[src/rtl/wave_capture_pkg.sv]
// ============================================================================
// Module      : wave_capture_pkg
// Description : Shared types, widths and sample conversion for wave_capture.
// Revision    : 1.0 - initial release
// ============================================================================
`default_nettype none

package wave_capture_pkg;

    localparam int SAMPLE_W = 16;
    localparam int DISP_W   = 8;

    typedef enum logic [1:0] {
        ARMED  = 2'd0,
        ACTIVE = 2'd1,
        WAIT   = 2'd2
    } cap_state_t;

    // Signed-to-offset conversion of the sample's top byte: flipping the sign
    // bit maps -full-scale to 0, zero to mid-scale and +full-scale to all-ones.
    function automatic logic [DISP_W-1:0] to_offset(input logic [DISP_W-1:0] top_byte);
        return {~top_byte[DISP_W-1], top_byte[DISP_W-2:0]};
    endfunction

endpackage

`default_nettype wire

[src/rtl/wave_capture_zero_cross_detect.sv]
// ============================================================================
// Module      : zero_cross_detect
// Description : Remembers the previous accepted sample and pulses trigger on a
//               negative-to-non-negative transition of the sample stream.
// Revision    : 1.0 - initial release
// ============================================================================
`default_nettype none

module zero_cross_detect
    import wave_capture_pkg::*;
(
    input  logic                clk,
    input  logic                reset,
    input  logic                sample_valid,
    input  logic [SAMPLE_W-1:0] sample_in,
    output logic                trigger
);

    logic [SAMPLE_W-1:0] prev_sample;
    logic                unused_prev_bits;

    // Track the last accepted sample regardless of capture state.
    always_ff @(posedge clk or negedge reset) begin
        if (!reset) begin
            prev_sample <= '0;
        end else if (sample_valid) begin
            prev_sample <= sample_in;
        end
    end

    // Only the sign history matters for crossing detection.
    assign trigger          = sample_valid && prev_sample[SAMPLE_W-1] && !sample_in[SAMPLE_W-1];
    assign unused_prev_bits = ^prev_sample[SAMPLE_W-2:0];

endmodule

`default_nettype wire

[src/rtl/wave_capture.sv]
// ============================================================================
// Module      : wave_capture
// Description : Arms on a positive-going zero crossing, captures one frame of
//               2^DEPTH_LOG2 offset-binary samples into the hidden half of a
//               double-buffered RAM, then flips read_index when the display
//               goes idle.
//               Optional build macro WAVE_CAPTURE_DECIM_EN: store only one of
//               every DECIM_FACTOR samples while capturing.
// Revision    : 1.0 - initial release
// ============================================================================
`default_nettype none

module wave_capture
    import wave_capture_pkg::*;
#(
    parameter int DEPTH_LOG2   = 8,
    parameter int DECIM_FACTOR = 2
) (
    input  logic                  clk,
    input  logic                  reset,
    input  logic                  new_sample_ready,
    input  logic [SAMPLE_W-1:0]   new_sample_in,
    input  logic                  wave_display_idle,
    output logic [DEPTH_LOG2:0]   write_address,
    output logic                  write_enable,
    output logic [DISP_W-1:0]     write_sample,
    output logic                  read_index
);

    localparam logic [DEPTH_LOG2-1:0] LAST_INDEX = '1;

    cap_state_t            state;
    cap_state_t            next_state;
    logic [DEPTH_LOG2-1:0] index;
    logic                  trigger;
    logic                  store;
    logic                  keep;
    logic                  flip;

    generate
        if (DECIM_FACTOR < 2) begin : g_decim_check
            $error("wave_capture: DECIM_FACTOR must be >= 2");
        end
    endgenerate

    zero_cross_detect u_zero_cross_detect (
        .clk          (clk),
        .reset        (reset),
        .sample_valid (new_sample_ready),
        .sample_in    (new_sample_in),
        .trigger      (trigger)
    );

`ifdef WAVE_CAPTURE_DECIM_EN
    localparam int CNT_W = $clog2(DECIM_FACTOR);
    localparam logic [CNT_W-1:0] CNT_LAST = CNT_W'(DECIM_FACTOR - 1);

    logic [CNT_W-1:0] decim_cnt;

    // Decimation phase: restarts with each new frame, advances per strobe in ACTIVE.
    always_ff @(posedge clk or negedge reset) begin
        if (!reset) begin
            decim_cnt <= '0;
        end else if (state == ARMED && trigger) begin
            decim_cnt <= '0;
        end else if (state == ACTIVE && new_sample_ready) begin
            decim_cnt <= (decim_cnt == CNT_LAST) ? '0 : decim_cnt + 1'b1;
        end
    end

    assign keep = (decim_cnt == '0);
`else
    assign keep = 1'b1;
`endif

    // Capture state register.
    always_ff @(posedge clk or negedge reset) begin
        if (!reset) begin
            state <= ARMED;
        end else begin
            state <= next_state;
        end
    end

    // Next-state decode plus store/flip strobes.
    always_comb begin
        next_state = state;
        store      = 1'b0;
        flip       = 1'b0;
        case (state)
            ARMED: begin
                if (trigger) begin
                    next_state = ACTIVE;
                end
            end
            ACTIVE: begin
                if (new_sample_ready && keep) begin
                    store = 1'b1;
                    if (index == LAST_INDEX) begin
                        next_state = WAIT;
                    end
                end
            end
            WAIT: begin
                if (wave_display_idle) begin
                    flip       = 1'b1;
                    next_state = ARMED;
                end
            end
            default: next_state = ARMED;
        endcase
    end

    // Frame write index; wraps to zero naturally after the last store.
    always_ff @(posedge clk or negedge reset) begin
        if (!reset) begin
            index <= '0;
        end else if (state == ARMED && trigger) begin
            index <= '0;
        end else if (store) begin
            index <= index + 1'b1;
        end
    end

    // Registered RAM write port, one cycle behind the accepted strobe.
    always_ff @(posedge clk or negedge reset) begin
        if (!reset) begin
            write_enable  <= 1'b0;
            write_address <= '0;
            write_sample  <= '0;
        end else begin
            write_enable <= store;
            if (store) begin
                write_address <= {~read_index, index};
                write_sample  <= to_offset(new_sample_in[SAMPLE_W-1 -: DISP_W]);
            end
        end
    end

    // Buffer swap happens only when leaving WAIT, never mid-frame.
    always_ff @(posedge clk or negedge reset) begin
        if (!reset) begin
            read_index <= 1'b0;
        end else if (flip) begin
            read_index <= ~read_index;
        end
    end

endmodule

`default_nettype wire

[config.mk]
export PLATFORM = asap7
export DESIGN_NAME = wave_capture
export DESIGN_NICKNAME = d
export VERILOG_FILES = /design/src/rtl/wave_capture_pkg.sv /design/src/rtl/wave_capture_zero_cross_detect.sv /design/src/rtl/wave_capture.sv
export SDC_FILE = /design/constraint.sdc
export NUM_CORES = 1
export LEC_CHECK = 0
export BUFFER_PORTS_ARGS = -buffer_cell BUFx2_ASAP7_75t_R
export CORE_MARGIN = 1.2
export CORE_UTILIZATION = 32
export CORNER = BC
export DETAILED_ROUTE_END_ITERATION = 16
export GPL_ROUTABILITY_DRIVEN = 0
export MAX_ROUTING_LAYER = M5
export SLEW_MARGIN = 10
export SYNTH_ARGS = -nofsm -noshare
export SYNTH_HDL_FRONTEND = slang
export SYNTH_HIERARCHICAL = 1
export SYNTH_MINIMUM_KEEP_SIZE = 0
export SYNTH_SLANG_ARGS = --single-unit
export TNS_END_PERCENT = 20
[constraint.sdc]
# times in ps, capacitances in fF
create_clock -name clk -period 400 [get_ports clk]
set_clock_uncertainty 20 [all_clocks]
set_input_delay 20 -clock clk [delete_from_list [all_inputs] [get_ports clk]]
set_output_delay 20 -clock clk [all_outputs]
set_load 10 [all_outputs]
# Word level (Yosys, flattened, before mapping)
# Index checks and enable logic that the tools add are counted.
classes:
  bitwise_logic: 2
  n_eq_ne: 7
  addsub: 1
  mux: 11
  reduce_logical: 7
op_table:
  columns: ["cell", "n"]
  rows:
  - ["2-to-1 mux 8 bit", 2]
  - ["adder 8 x 1 -> 8 bit (second input constant)", 1]
  - ["equality test 8 bit (second input constant)", 1]
  - ["2-to-1 mux 2 bit", 4]
  - ["!= test 2 bit (second input constant)", 4]
  - ["one-hot mux 2 bit (3 select lines)", 1]
  - ["2-to-1 mux 1 bit", 4]
  - ["AND reduction 4 bit", 1]
  - ["logical AND 1 bit", 3]
  - ["equality test 2 x 1 -> 1 bit (second input constant)", 1]
  - ["equality test 2 bit (second input constant)", 1]
  - ["logical NOT 2 bit", 1]
  - ["inverter 1 bit", 2]
  - ["nonzero test 2 bit", 1]
  - ["logical NOT 1 bit", 1]
totals:
  word_cells: 35
  out_inout_bits: 19
  in_bits: 20
  reg_bits: 45

# Logic depth before layout (Yosys ltp)
# Gate-level depths: netlist (run 1).
depth:
  word_depth: 4
  depth_mapped: 6
  depth_no_buf: 6

# Cells and area by module
# Netlist (run 1), hierarchy kept.
modules_own_cells:
  columns: ["mod", "seq_area_each_um2", "cells_each", "area_per_inst_um2", "n_inst"]
  rows:
  - ["wave_capture", 10.993, 126, 19.158, 1]
  - ["zero_cross_detect", 0.379, 7, 0.802, 1]

# Least setup slack after synthesis (run 1)
# OpenSTA, ideal clock, no wires.
synth_timing:
  path_type: "reg-to-reg"
  start: "register index[0]"
  end: "register index[4]"
  path_slack_ps: 207.5
  t_arrival_ps: 157.9
  setup_ps: 14.6
  path_buffers: 0
  path_stages_with_launch: 5
  t_required_ps: 365.4
  period_less_slack_ps: 192.5
  path_cell_list: "DFFASRHQNx1 > OR3x1 > OR5x1 > XOR2x2 > AND2x2"
synth_between:
  elab_chain_cells: 3
synth_lines:
  columns: ["element", "line_no", "text"]
  rows:
  - ["start: declaration", "wave_capture.sv:34", "logic [DEPTH_LOG2-1:0] index;"]
  - ["start signal: assignment", "wave_capture.sv:121", "index <= index + 1'b1;"]
  - ["adder 8 x 1 -> 8 bit", "wave_capture.sv:121", null]
  - ["2-to-1 mux 8 bit", "wave_capture.sv:120", "end else if (store) begin"]
  - ["2-to-1 mux 8 bit", "wave_capture.sv:118", "end else if (state == ARMED && trigger) begin"]
# No other way between the ends. The select of a mux whose other input is x is not followed.
# A chain may end at the register's enable or synchronous reset.

# Worst setup path in the final report (run 1)
layout_timing:
  start: "register state[1]"
  end: "register write_address[6]"
layout_between:
  elab_chain_cells: 2
layout_lines:
  columns: ["element", "line_no", "text"]
  rows:
  - ["start: declaration", "wave_capture.sv:32", "cap_state_t state;"]
  - ["start signal: assignment", "wave_capture.sv:81", "state <= next_state;"]
  - ["equality test 2 x 1 -> 1 bit", "wave_capture.sv:90", "case (state)"]
  - ["2-to-1 mux 1 bit", "wave_capture.sv:90", null]
  - ["end signal: assignment", "wave_capture.sv:134", "write_address <= {~read_index, index};"]
  - ["end: declaration", "wave_capture.sv:24", "output logic [DEPTH_LOG2:0] write_address,"]
# No other way between the ends.

==> results of run 1 <==
## critical path, stage by stage (launching register included)
cell,delay (ps)
DFFASRHQNx1,50
INVx2,15
OR3x1,38
INVx1,34
BUFx3,36
NAND2x1,15
OA21x2,17
## cells by family after synthesis
family / Yosys count
and+or+nand+nor: 41
buffers and inverters: 31
xor gates and xnor gates: 4
DFF: 30
other: 2
AOI/OAI and AO/OA: 25
## metrics by stage
| step | hold WS [ps] | cells | setup slack [ps] | instance area [sq um] |
|---|---|---|---|---|
| 4_1_cts | 0.170 | 274 | 157 | 27.2 |
| 5_1_grt | 0.766 | 276 | 146 | 27.3 |
| 3_5_place_dp | 19.0 | 244 | 159 | 24.7 |
| 6_report | 1.99 | 276 | 154 | 27.3 |
| 2_1_floorplan | -16.9 | 161 | 207 | 21.2 |
| 3_3_place_gp | 19.1 | 244 | 160 | 24.7 |
## per-layer routing
layer | routed length, um | GRT usage | part of all wire | up-vias
M5 | 23 | 0.0266 | 0.066 | 0
M1 | - | - | - | 558
M6 | 0 | - | 0 | 0
M3 | 170 | 0.0870 | 0.49 | 50
M4 | 17 | 0.0145 | 0.049 | 32
M2 | 135 | 0.0880 | 0.39 | 758
M7 | 0 | - | 0 | -
## sequential cells by signal, summed over array words and instances, names as in the netlist
signal                           cells
u_zero_cross_detect/prev_sample      1
write_enable                         1
state                                2
write_sample                         8
write_address                        9
index                                8
read_index                           1
## layout by cell type, fill, tap and decap left out
master       netlist  routed
AND3x1             4       4
NAND2x1           12      12
AND3x2             1       1
OA21x2            10      10
INVx2              1       1
BUFx8              0       1
BUFx2              2      60
NOR2x1             1       1
DFFASRHQNx1       30      30
OAI21x1            4       4
OR5x1              3       3
OR3x1              4       4
OR3x2              2       2
TIEHIx1            2      30
AO21x2             2       2
AO21x1             7       7
OA211x2            2       2
INVx1             26      26
BUFx3              1       1
OR4x1              2       2
OR2x4              1       1
BUFx12             0       1
XOR2x2             2       2
AND2x2            11      11
XNOR2x2            2       2
## cell type report
class / count / area share
Tie cell: 30 / 0.0480
Timing Repair Buffer: 55 / 0.147
Tap cell: 56 / 0.0597
Inverter: 27 / 0.0437
Sequential cell: 30 / 0.416
Clock buffer: 8 / 0.0309
Multi-Input combinational cell: 70 / 0.254
## power by group through the flow
stage / clock (mW) / sequential (mW) / combinational, mW
3_5_place_dp: 0 / 0.195 / 0.249
6_report: 0.0861 / 0.192 / 0.253
3_3_place_gp: 0 / 0.195 / 0.248
2_1_floorplan: 0 / 0.192 / 0.208
4_1_cts: 0.0873 / 0.192 / 0.254
5_1_grt: 0.0911 / 0.195 / 0.263
## worst max path at each step
stage | cells past startpoint | slack, ps | end
global route | 6 | 146 | write_address[6]
CTS | 6 | 157 | write_address[6]
finish | 6 | 154 | write_address[6]
floorplan | 4 | 207 | index[4]
detailed placement | 6 | 159 | write_address[6]
global placement | 5 | 160 | write_address[8]
## synth_stat cells, types with 2 or more instances
cell type / number
AO21x2: 2
INVx1: 26
OAI21x1: 4
OR3x2: 2
AO21x1: 7
OA211x2: 2
OA21x2: 10
XNOR2x2: 2
AND3x1: 4
XOR2x2: 2
OR3x1: 4
NAND2x1: 12
AND2x2: 11
OR4x1: 2
OR5x1: 3
DFFASRHQNx1: 30
TIEHIx1: 2
BUFx2: 2
==> flow_summary.yaml, run 1 <==
drt:
  firstDrtPassIters: 2
  ant_nets: 0
  routedWlPerCell_um: 1.26
  wl_um: 347
  vias_per_cell: 5.07
  vias: 1398
  drc: 0
  drt_first_iter_violations: 28
floorplan:
  die_y_um: 10.3
  dieArea_sq_um: 106
  die_w_um: 10.3
  start_util: 0.337
  num_io_pins: 39
  core_sq_um: 59.2
  rows: 28
sta:
  tightest_slew_ps: 101
  setup_violations: 0
  period_needed_ps: 246
  slew_violations: 0
  finalCritPeriodShare: 0.615
  finalSetupTns_ps: 0
  fmax_mhz: 4070
  slew_headroom: 0.685
  rsz0062_at_grt: "false"
  finalHoldViolCount: 0
pwr:
  p_leak_nw: 12.4
  internal_power_mw: 0.305
  p_seq_frac: 0.361
  total_power_mw: 0.530
  clkPwrFrac: 0.162
  p_switching_mw: 0.225
  powerDensity_nw_per_um2: 19400
  comb_power_share: 0.476
  ir_drop_uv: 3120
  swShare: 0.424
synthesis:
  synth_top_area_share: 0.570
  synth_area_leaders: "DFFASRHQNx1, INVx1, NAND2x1"
  synthAdderAreaFrac: 0
  synth_simple_gate_area_frac: 0.189
  synth-compound-area-share: 0.127
  syn_area_per_cell_sq_um: 0.150
  synth_flop_cell: "DFFASRHQNx1"
  synth_area_sq_um: 20.0
  synthDistinctLibCells: 24
  ys_seq_area_frac: 0.570
  ys_seq_elements: 30
  async_flop_share: 1.00
  ys.warnings.count: 33
  synth_top_area_cell: "DFFASRHQNx1"
  synth_comb_area_leader: "simple AND/OR/NAND/NOR gates"
  synth_xor_area_frac: 0.0321
  netlist_instances: 133
global_route:
  grt_pass1_wl_um: 603
  grt_max_degree: 31
  grt_use_total: 0.0573
  grt_pass1_vias: 1315
  grt-ovfl-total: 0
setup_path:
  endpoint_kind: "flip-flop"
  path_max_fanout: 21
  critPathLaunchType: "flip-flop"
  r2r_cells: 6
  worstReg2RegStart: "state[1]"
  r2r_setup_slack_ps: 154
  r2r-end: "write_address[6]"
  cp_data_arrival_time_ps: 250
  worstSetupPathType: "flip-flop to flip-flop"
  cp.required_ps: 404
  worstSetupStartpoint: "state[1]"
clocking:
  ctsHoldBuffers: 22
  cts_sinks: 30
  post-cts-setup-buffers: 0
  clock_latency_ps: 36
  clock_path_buffers: 2
  cts_buffers: 5
  cts_root_buf: "BUFx2"
  htree_levels: 2
  cts.clk_slew.worst_paths_ps: 20
  cts_tree: "done"
  cts_resized: 0
placement:
  portBuffers: 30
  dp_hpwl_um: 242
hold_path:
  holdPathEnd: "write_sample[7]"
  worstHoldPathType: "input port to flip-flop"
  whs_path_depth: 5
  min-delay-start: "new_sample_in[15]"
cells_and_area:
  multi_input_area_sq_um: 6.95
  drive_gt1_frac: 0.441
  fillers: 320
  num_antenna_cells: 0
  nNetsFinal: 239
  utilization: 0.462
  syn_to_final_growth_pct: 37.0
  seq_area_sq_um: 11.4
flow_run:
  maxCapViolCount: 0
status:
  status: "completed"
No activity file was read; power rests on OpenSTA's default activity.
==> run 2: changes to the inputs <==
Clock period 400 ps to 201 ps, I/O delays scaled along.
==> flow_summary.yaml, run 2 (synthesis results as in run 1) <==
hold_path:
  worstHoldPathType: "input port to async pin"
drt:
  vias_per_cell: 5.02
  dr_wl_m4_um: 14
  routedWlPerCell_um: 1.28
  vias: 1457
  m2_length_um: 142
  wl_um: 372
  firstDrtPassIters: 4
  drc: 0
  drt_first_iter_violations: 26
  ant_nets: 0
  routed-wl-m3_um: 191
setup_path:
  cp_data_arrival_time_ps: 195
  worstSetupPathType: "flip-flop to flip-flop"
  cp.required_ps: 203
  critPathLaunchType: "flip-flop"
  path_max_fanout: 22
  endpoint_kind: "flip-flop"
floorplan:
  dieArea_sq_um: 106
  rows: 28
  start_util: 0.337
  die_y_um: 10.3
  num_io_pins: 39
  core_sq_um: 59.2
  die_w_um: 10.3
placement:
  dp_slack_ps: 12.9
  portBuffers: 30
  dp_hpwl_um: 257
  placed_area_sq_um: 25.5
  dp_cells: 252
cells_and_area:
  num_antenna_cells: 0
  syn_to_final_growth_pct: 42.1
  final_common_cell: "BUFx2"
  regMostFlops: "write_address"
  top_regs: "write_address: 9 flops, index: 8 flops, write_sample: 8 flops"
  nNetsFinal: 255
  drive_gt1_frac: 0.474
  final_cell_mix: "BUFx2, DFFASRHQNx1, TIEHIx1, INVx1, NAND2x1"
  utilization: 0.479
  largest_register_ffs: 9
  final_cells: 290
  fin_area_sq_um: 28.4
pwr:
  ir_drop_uv: 5850
  internal_power_mw: 0.601
  p_switching_mw: 0.452
  p_seq_frac: 0.341
  powerDensity_nw_per_um2: 37100
  clkPwrFrac: 0.119
  swShare: 0.429
  total_power_mw: 1.05
  p_leak_nw: 13.2
  comb_power_share: 0.539
global_route:
  grt_pass1_wl_um: 621
  grt_pass1_vias: 1385
  grt_use_total: 0.0585
  grt_max_degree: 31
  grt-ovfl-total: 0
sta:
  finalSetupTns_ps: 0
  slew_headroom: 0.696
  finalHoldViolCount: 0
  setup_violations: 0
  hold_ws_ps: 0.0185
  slew_violations: 0
  rsz0062_at_grt: "false"
  finalCritPeriodShare: 0.958
  fmax_mhz: 5200
  setup_ws_ps: 8.54
  period_needed_ps: 192
  tightest_slew_ps: 97.2
clocking:
  cts_sinks: 30
  htree_levels: 2
  clock_path_buffers: 2
  cts_resized: 0
  cts_root_buf: "BUFx2"
  clock_latency_ps: 35
  cts.clk_slew.worst_paths_ps: 19
  cts_tree: "done"
  cts_buffers: 5
status:
  status: "completed"
flow_run:
  maxCapViolCount: 0
-- run 2: cell types whose count changed in the layout (fill, tap and decap cells not counted), sizes merged --
cell and change:
BUF +14
-- run 2: worst paths after layout --
check / endpoint / cells after the start / slack, ps / start
worst max-delay path: write_sample[5] / 6 / 9 / state[1]
worst min-delay path: u_zero_cross_detect/prev_sample[15] / 4 / 0.02 / reset
worst max register to register: write_sample[5] / 6 / 9 / state[1]
worst min register to register: write_sample[6] / 2 / 28 / write_sample[6]
max in group asynchronous: write_sample[4] / 4 / 137 / reset
min in group clk: write_sample[6] / 5 / 3 / new_sample_in[14]
-- run 2: power groups by stage --
stage	combinational, mW	clock (mW)	sequential (mW)
final	0.568	0.126	0.359
after global routing	0.590	0.135	0.364
after CTS	0.571	0.130	0.360
after detailed placement	0.557	0	0.366
after global placement	0.556	0	0.365
after floorplan	0.414	0	0.382
-- run 2: final cells by class --
| cell class | count | area [sq um] |
|---|---|---|
| clock buffers | 6 | 0.539 |
| fillers | 326 | 30.8 |
| inverters | 27 | 1.20 |
| multi-input cells | 70 | 6.95 |
| flip-flops and latches | 30 | 11.4 |
| well taps | 56 | 1.63 |
| tie cells | 30 | 1.31 |
| repair buffers | 71 | 5.37 |
-- run 2: per-layer routing --
layer	part of all wire	global-route usage
M5	0.065	0.0270
M7	0	-
M2	0.38	0.0860
M3	0.51	0.0941
M6	0	-
M4	0.038	0.0123
-- run 2: worst max-delay path: stages (launching register included) --
cell and delay [ps]:
DFFASRHQNx1 50, INVx2 14, OR3x1 25, INVx1 14, BUFx6f 21, AND2x2 19
AO21x1 11
-- run 2: timing repair --
action | in CTS | in global routing
hold buffers | 30 | 2
endpoints found under the hold margin | 41 | 2
setup buffers | 0 | 0
==> run 3: changes to the inputs <==
Clock period 201 ps to 214 ps, I/O delays scaled along.
==> flow_summary.yaml, run 3 (synthesis results as in run 1) <==
drt:
  drc: 0
  vias_per_cell: 4.92
  drt_first_iter_violations: 7
  ant_nets: 0
  routedWlPerCell_um: 1.22
  wl_um: 356
  vias: 1437
  firstDrtPassIters: 3
setup_path:
  path_max_fanout: 10
  worstSetupStartpoint: "state[1]"
  path_cells: "INVx2, OR3x1, INVx1, BUFx3, NAND2x1, BUFx2, OA21x2"
  cp.required_ps: 218
  critPathLaunchType: "flip-flop"
  endpoint_kind: "flip-flop"
  slowest_stage: "DFFASRHQNx1"
  worstReg2RegStart: "state[1]"
  crit_family: "buffers and inverters"
  cp_data_arrival_time_ps: 203
  worstSetupPathType: "flip-flop to flip-flop"
  slowest_delay_ps: 50
  critical_path_buf_inv_count: 4
cells_and_area:
  final_cell_mix: "BUFx2, DFFASRHQNx1, TIEHIx1, INVx1, NAND2x1"
  top_regs: "write_address: 9 flops, index: 8 flops, write_sample: 8 flops"
  fillers: 320
  syn_to_final_growth_pct: 43.7
  nNetsFinal: 255
  fin_area_sq_um: 28.7
  num_antenna_cells: 0
  regMostFlops: "write_address"
  final_cells: 292
  drive_gt1_frac: 0.479
  largest_register_ffs: 9
  final_common_cell: "BUFx2"
hold_path:
  worstHoldPathType: "input port to async pin"
global_route:
  grt_max_degree: 31
  grt_pass1_wl_um: 639
  grt_pass1_vias: 1459
  grt_use_total: 0.0600
  grt-ovfl-total: 0
sta:
  fmax_mhz: 5030
  period_needed_ps: 199
  hold_ws_ps: -0.0582
  setup_violations: 0
  slew_headroom: 0.698
  rsz0062_at_grt: "false"
  finalHoldViolCount: 1
  finalSetupTns_ps: 0
  finalCritPeriodShare: 0.929
  tightest_slew_ps: 96.5
  slew_violations: 0
status:
  status: "finished, violations left"
  violations: "negative hold slack"
placement:
  placed_area_sq_um: 25.5
  portBuffers: 30
  dp_hpwl_um: 249
  dp_cells: 252
floorplan:
  die_w_um: 10.3
  rows: 28
  die_y_um: 10.3
  core_sq_um: 59.2
  start_util: 0.337
  dieArea_sq_um: 106
  num_io_pins: 39
clocking:
  cts_tree: "done"
  cts_buffers: 5
  cts_sinks: 30
  clock_path_buffers: 2
  clock_latency_ps: 36
  cts_resized: 0
  post-cts-setup-buffers: 0
  cts_root_buf: "BUFx2"
  cts.clk_slew.worst_paths_ps: 20
  htree_levels: 2
flow_run:
  maxCapViolCount: 0
pwr:
  ir_drop_uv: 5990
  p_leak_nw: 13.5
  powerDensity_nw_per_um2: 35900
==> run 3: routing by layer <==
metal	routed length, um	track usage	up-vias
M7	0	-	-
M4	14	0.0138	30
M3	176	0.0936	50
M6	0	-	0
M1	-	-	590
M5	26	0.0293	0
M2	139	0.0892	767
==> run 3: layout make-up <==
class / count / area (sq um) / share of cell area
Inverter: 27 / 1.20 / 0.0417
Multi-Input combinational cell: 70 / 6.95 / 0.243
Sequential cell: 30 / 11.4 / 0.397
Timing Repair Buffer: 71 / 5.37 / 0.187
Tap cell: 56 / 1.63 / 0.0569
Tie cell: 30 / 1.31 / 0.0458
Clock buffer: 8 / 0.846 / 0.0295
==> run 3: final timing paths <==
kind / slack, ps / cells after the start / end
setup reg to reg: 15 / 7 / write_sample[7]
hold reg to reg: 28 / 2 / write_sample[2]
max in group asynchronous: 151 / 4 / index[5]
min in group clk: 2 / 5 / write_sample[3]
hold / removal: -0.06 / 4 / write_sample[7]
setup / recovery: 15 / 7 / write_sample[7]
==> run 3: what timing repair did <==
item                                    CTS  global route
hold buffers                             31             1
endpoints found under the hold margin    41             1
endpoints found under the setup margin    0             0
==> run 3: power breakdown <==
group | internal (mW) | leakage (nW) | switching (mW) | total (mW)
Clock | 0.0895 | 0.641 | 0.0719 | 0.161
Combinational | 0.207 | 9.40 | 0.322 | 0.529
Sequential | 0.303 | 3.48 | 0.0353 | 0.339
==> run 3: per-stage QoR <==
step	utilization	power, mW	hold slack (ps)	setup slack [ps]
2_1_floorplan	-	0.747	-26.2	21.5
3_3_place_gp	0.431	0.860	9.87	28.8
3_5_place_dp	0.431	0.862	9.61	28.5
4_1_cts	0.483	1.04	0.117	15.3
5_1_grt	0.484	1.07	0.401	8.97
6_report	0.484	1.03	-0.0582	15.3
==> run 3: tightest hold or removal path, stage by stage <==
cell   delay [ps]
BUFx2          10
BUFx2          11
BUFx2          11
BUFx2          42
